## src/rtl/multi_channel_mixer.sv

```systemverilog
// N-channel serial mixer: captures one sample per channel, attenuates, accumulates, normalises, writes to FIFO.
// Optional sticky clip flag (i_clip_clr / o_clip) enabled by defining MIXER_CLIP_DETECT_EN.
module multi_channel_mixer #(
  parameter int unsigned DATA_WIDTH = 16,
  parameter int unsigned NUM_CH     = 4,
  parameter int unsigned ATT_WIDTH  = 3
) (
  input  logic                             clk,
  input  logic                             reset,
  input  logic                             i_dv_from_eff,
  input  logic [NUM_CH*DATA_WIDTH-1:0]     i_data,
  input  logic [NUM_CH-1:0]                i_ch_en,
  input  logic [NUM_CH*ATT_WIDTH-1:0]      i_atten,
  input  logic                             i_mode,
  input  logic                             i_fifo_full,
  output logic                             o_read_ready,
  output logic                             o_read_done,
  output logic                             o_data_valid,
  output logic [DATA_WIDTH-1:0]            o_data
`ifdef MIXER_CLIP_DETECT_EN
  ,
  input  logic                             i_clip_clr,
  output logic                             o_clip
`endif
);

  localparam int unsigned CNT_W = $clog2(NUM_CH);
  localparam int unsigned IDX_W = (CNT_W == 0) ? 1 : CNT_W;
  localparam int unsigned ACC_W = DATA_WIDTH + CNT_W + 1;

  localparam logic signed [ACC_W-1:0] SAT_MAX = {{(CNT_W+2){1'b0}}, {(DATA_WIDTH-1){1'b1}}};
  localparam logic signed [ACC_W-1:0] SAT_MIN = {{(CNT_W+2){1'b1}}, {(DATA_WIDTH-1){1'b0}}};

  typedef enum logic [1:0] {
    S_IDLE = 2'd0,
    S_ACC  = 2'd1,
    S_NORM = 2'd2,
    S_OUT  = 2'd3
  } state_t;

  state_t state, state_nxt;

  logic signed [DATA_WIDTH-1:0] ch_q  [NUM_CH];
  logic        [ATT_WIDTH-1:0]  att_q [NUM_CH];
  logic        [NUM_CH-1:0]     en_q;
  logic                         mode_q;
  logic        [IDX_W-1:0]      idx;
  logic signed [ACC_W-1:0]      acc;

  logic                         capture;
  logic                         acc_en;
  logic                         norm_ld;
  logic                         wr;
  logic signed [DATA_WIDTH-1:0] shifted;
  logic signed [ACC_W-1:0]      term;
  logic signed [ACC_W-1:0]      acc_scaled;
  logic                         over;
  logic                         under;
  logic        [DATA_WIDTH-1:0] norm_val;

  // State register
  always_ff @(posedge clk or negedge reset) begin
    if (!reset) state <= S_IDLE;
    else        state <= state_nxt;
  end

  // Next-state and control strobes
  always_comb begin
    state_nxt = state;
    capture   = 1'b0;
    acc_en    = 1'b0;
    norm_ld   = 1'b0;
    wr        = 1'b0;
    case (state)
      S_IDLE: begin
        if (i_dv_from_eff) begin
          capture   = 1'b1;
          state_nxt = S_ACC;
        end
      end
      S_ACC: begin
        acc_en = 1'b1;
        if (idx == IDX_W'(NUM_CH - 1)) state_nxt = S_NORM;
      end
      S_NORM: begin
        norm_ld   = 1'b1;
        state_nxt = S_OUT;
      end
      S_OUT: begin
        if (!i_fifo_full) begin
          wr        = 1'b1;
          state_nxt = S_IDLE;
        end
      end
      default: state_nxt = S_IDLE;
    endcase
  end

  // Attenuated contribution of the current channel (arithmetic shift floors toward -inf)
  always_comb begin
    shifted = ch_q[idx] >>> att_q[idx];
    term    = en_q[idx] ? ACC_W'(shifted) : '0;
  end

  // Normalisation: clamp in saturating mode, divide by 2^CNT_W in scaled mode
  always_comb begin
    acc_scaled = acc >>> CNT_W;
    over       = (acc > SAT_MAX);
    under      = (acc < SAT_MIN);
    if (mode_q) begin
      if (over)       norm_val = DATA_WIDTH'(SAT_MAX);
      else if (under) norm_val = DATA_WIDTH'(SAT_MIN);
      else            norm_val = DATA_WIDTH'(acc);
    end else begin
      norm_val = DATA_WIDTH'(acc_scaled);
    end
  end

  // Frame capture and serial accumulation
  always_ff @(posedge clk or negedge reset) begin
    if (!reset) begin
      acc    <= '0;
      idx    <= '0;
      en_q   <= '0;
      mode_q <= 1'b0;
      for (int k = 0; k < int'(NUM_CH); k++) begin
        ch_q[k]  <= '0;
        att_q[k] <= '0;
      end
    end else if (capture) begin
      acc    <= '0;
      idx    <= '0;
      en_q   <= i_ch_en;
      mode_q <= i_mode;
      for (int k = 0; k < int'(NUM_CH); k++) begin
        ch_q[k]  <= i_data[k*DATA_WIDTH +: DATA_WIDTH];
        att_q[k] <= i_atten[k*ATT_WIDTH +: ATT_WIDTH];
      end
    end else if (acc_en) begin
      acc <= acc + term;
      idx <= (idx == IDX_W'(NUM_CH - 1)) ? '0 : idx + IDX_W'(1);
    end
  end

  // Registered handshake and result outputs
  always_ff @(posedge clk or negedge reset) begin
    if (!reset) begin
      o_read_ready <= 1'b0;
      o_read_done  <= 1'b0;
      o_data_valid <= 1'b0;
      o_data       <= '0;
    end else begin
      o_read_ready <= (state_nxt == S_IDLE);
      o_read_done  <= capture;
      o_data_valid <= wr;
      if (norm_ld) o_data <= norm_val;
    end
  end

`ifdef MIXER_CLIP_DETECT_EN
  // Sticky clip flag; a set on the NORM edge beats a simultaneous clear
  always_ff @(posedge clk or negedge reset) begin
    if (!reset)                             o_clip <= 1'b0;
    else if (norm_ld && mode_q && (over || under)) o_clip <= 1'b1;
    else if (i_clip_clr)                    o_clip <= 1'b0;
  end
`endif

endmodule

```

## config.mk

```make
export PLATFORM = ihp-sg13g2
export DESIGN_NAME = multi_channel_mixer
export DESIGN_NICKNAME = d
export VERILOG_FILES = /design/src/rtl/multi_channel_mixer.sv
export SDC_FILE = /design/constraint.sdc
export NUM_CORES = 1
export LEC_CHECK = 0
export BUFFER_PORTS_ARGS = -buffer_cell sg13g2_buf_4
export CORE_UTILIZATION = 45
export DETAILED_ROUTE_END_ITERATION = 8
export PLACE_DENSITY = 0.66
export SETUP_SLACK_MARGIN = 0.4
export SLEW_MARGIN = 20
export SYNTH_ARGS = -nofsm -noshare
export SYNTH_HDL_FRONTEND = slang
export SYNTH_SLANG_ARGS = --single-unit
```

## constraint.sdc

```tcl
create_clock -name clk -period 5.98 [get_ports clk]
set_clock_uncertainty 0.15 [all_clocks]
set_input_delay 1.495 -clock clk [delete_from_list [all_inputs] [get_ports clk]]
set_output_delay 1.495 -clock clk [all_outputs]
set_load 0.1 [all_outputs]
```

==> impl_metrics.toml <==
[synthesis]
ys_ff_latch = 123
yosysSeqAreaShare_pct = 47.15
synth_comb_area_leader = "multiplexers"
synth_compound_area_share_pct = 9.453
muxShareOfSynthArea_pct = 23.43
synth_nets = 737
synth_xor_area_share_pct = 1.704
yosys_warnings = 1
synthSimpleGateAreaFrac_pct = 13.08
avgSynthCellArea_um2 = 19.60
synthCells = 652
synthDistinctLibCells = 34
syn-cell-area_mm2 = 0.01278

[worst_setup_path]
crit_required_ns = 6.07
crit_path_end_kind = "flip-flop"
crit_chain = "buf_1, buf_1, mux4_1, mux4_1, nor2_2, nor4_1, a221oi_1, or3_1, nand2_1, a221oi_1, nand4_1, o21ai_1, mux2_1, xnor2_1, o21ai_1"
slowest_delay_ns = 0.40
crit_slowest_cell = "buf_1"
critical_path_class = "reg -> reg"
start_kind = "flip-flop"
cp_max_fo = 8
crit_arrival_ns = 3.86
r2r_cells = 15

[clock_network]
cts_tree = "built"
clk_pin_slew_ns = 0.02
insertion_delay_ns = 0.37
htreeDepth = 5
cts_sinks = 123
ctsResizeCount = 0
root_buffer = "buf_8"
cts_buffers = 49
clockBufferDepth = 3
cts.hold.buffers_added = 0
cts_setup_buffers = 0

[grt]
track_usage_pct = 8.023
antenna_found_initial = 0
grt_start_max_net_pins = 17
first_global_vias = 5693
grt_pass1_wl_um = 38430
gr-total-overflow = 0

[timing]
fmax_mhz = 265.5
final-hold-violation-count = 0
finalSetupViolCount = 0
tightestPinTransition_ns = 0.4057
relSlewSlack_pct = 83.82
drv_fanout = 1
period_needed_ns = 3.767
fin_setup_tns_ns = 0
rsz0062_at_grt = "no"
timing.final.crit_share_pct = 62.99
drv_slew = 0

[detailed_routing]
drtIter0Drc = 266
avgViaCountPerCell = 6.579
routedWlPerCell_um = 29.99
drt_wl_total_um = 24560
ant_nets = 0
vias = 5388
dr.pass1.iters = 4
drc = 0

[finish]
antennaDiodeCount = 0
final_cell_count_no_fill = 819
multi_input_area_mm2 = 0.006091
mostFrequentLayoutCells = "dfrbpq_1 (123), buf_4 (103), mux2_1 (102)"
drive_gt1_share_pct = 19.05
regArea_mm2 = 0.006026
finalNetCount = 901
nFillCells = 1419
fin_util_pct = 56.29
final_common_cell = "dfrbpq_1"
areaGrowthSynthToFinish_pct = 23.09

[floorplan]
io_pins = 104
core.rowCount = 44
fp.dieW_um = 203.5
die_h_um = 203.5
num_tap_cells = 0
dieArea_mm2 = 0.04142
core_mm2 = 0.02794
start_util_pct = 45.73

[outcome]
violations = "max-fanout violations"
status = "finished with violations"

[min_path]
whs_path_depth = 2
hold_class = "reg -> reg"

[place]
dp.cells = 765
routabilityCongestion = 0.5545
io_buffers = 103
dp_hpwl_um = 19260

[flow_run]
drv_cap = 0
## state kept, by name, indices dropped and copies added, names as in the netlist
| register | flops |
|---|---|
| acc | 19 |
| att_q | 12 |
| ch_q | 64 |
| o_data_valid | 1 |
| state | 2 |
| o_data | 16 |
| en_q | 4 |
| mode_q | 1 |
| o_read_done | 1 |
| idx | 2 |
| o_read_ready | 1 |
## final cells by class
type                       count  share of cell area, %
multi-input combinational    453                  38.72
sequential                   123                  38.31
timing repair buffer         167                  12.46
clock buffer                  49                  9.563
inverter                      22                 0.7729
clock inverter                 5                 0.1730
## stage by stage
step           area [um2]  setup slack (ns)  hold WS (ns)
2_1_floorplan       12780             3.434        0.1486
3_3_place_gp        14200             2.382        0.1442
3_5_place_dp        14200             2.234        0.1366
4_1_cts             15730             2.233        0.1441
5_1_grt             15730             1.982        0.1627
6_report            15730             2.213        0.1402
## worst paths after layout
kind / endpoint / from / slack [ns]
setup reg to reg: acc[16]$_DFFE_PN0P_ / idx[0]$_DFFE_PN0P_ / 2.21
hold reg to reg: o_data[15]$_DFFE_PN0P_ / o_data[15]$_DFFE_PN0P_ / 0.14
setup / recovery: acc[16]$_DFFE_PN0P_ / idx[0]$_DFFE_PN0P_ / 2.21
max in group asynchronous: ch_q[57]$_DFFE_PN0P_ / reset / 3.71
hold / removal: o_data[15]$_DFFE_PN0P_ / o_data[15]$_DFFE_PN0P_ / 0.14
min in group asynchronous: o_data[0]$_DFFE_PN0P_ / reset / 1.18
## worst max-delay path, delay by kind of cell, from the launching register on
family,cells,cell delay [ns]
AO/OA/AOI/OAI,4,0.93
XOR/XNOR,1,0.09
buffers and inverters,2,0.72
flip-flops,1,0.28
multiplexers,3,0.86
AND/OR/NAND/NOR,5,0.60
## metal layers
| metal | track usage [%] | up-vias | routed length, um |
|---|---|---|---|
| Metal1 | - | 2803 | - |
| Metal2 | 19.87 | 2483 | 13050 |
| Metal3 | 12.93 | 102 | 11070 |
| Metal4 | 0.03229 | 0 | 437 |
| Metal5 | 0 | - | 0 |
## cell families (layout without fill, tap and decap cells)
logic type                count (synthesis)  in the layout
DFF                                     123            123
xor gates and xnor gates                 15             15
and+or+nand+nor                         190            190
muxes                                   132            132
AOI/OAI and AO/OA                       116            116
buffers and inverters                    76            243
## synth_stat cells, drive strengths merged
cell | n | area share [%]
a21o | 24 | 2.4
a21oi | 38 | 2.8
a221oi | 7 | 0.80
a22oi | 11 | 0.93
and2 | 13 | 0.92
and3 | 9 | 0.89
and4 | 4 | 0.45
buf | 54 | 4.2
dfrbpq | 123 | 47
inv | 22 | 0.95
mux2 | 102 | 14
mux4 | 30 | 8.9
nand2 | 39 | 2.2
nand2b | 6 | 0.43
nand3 | 12 | 0.85
nand3b | 3 | 0.30
nand4 | 1 | 0.085
nor2 | 54 | 3.1
nor2b | 4 | 0.28
nor3 | 24 | 1.7
nor4 | 2 | 0.17
o21ai | 36 | 2.6
or2 | 8 | 0.57
or3 | 10 | 0.99
or4 | 1 | 0.11
xnor2 | 10 | 1.1
xor2 | 5 | 0.57
Power is not shown: default switching activity piles up to over one toggle a cycle in this logic, so the estimate is an artifact.
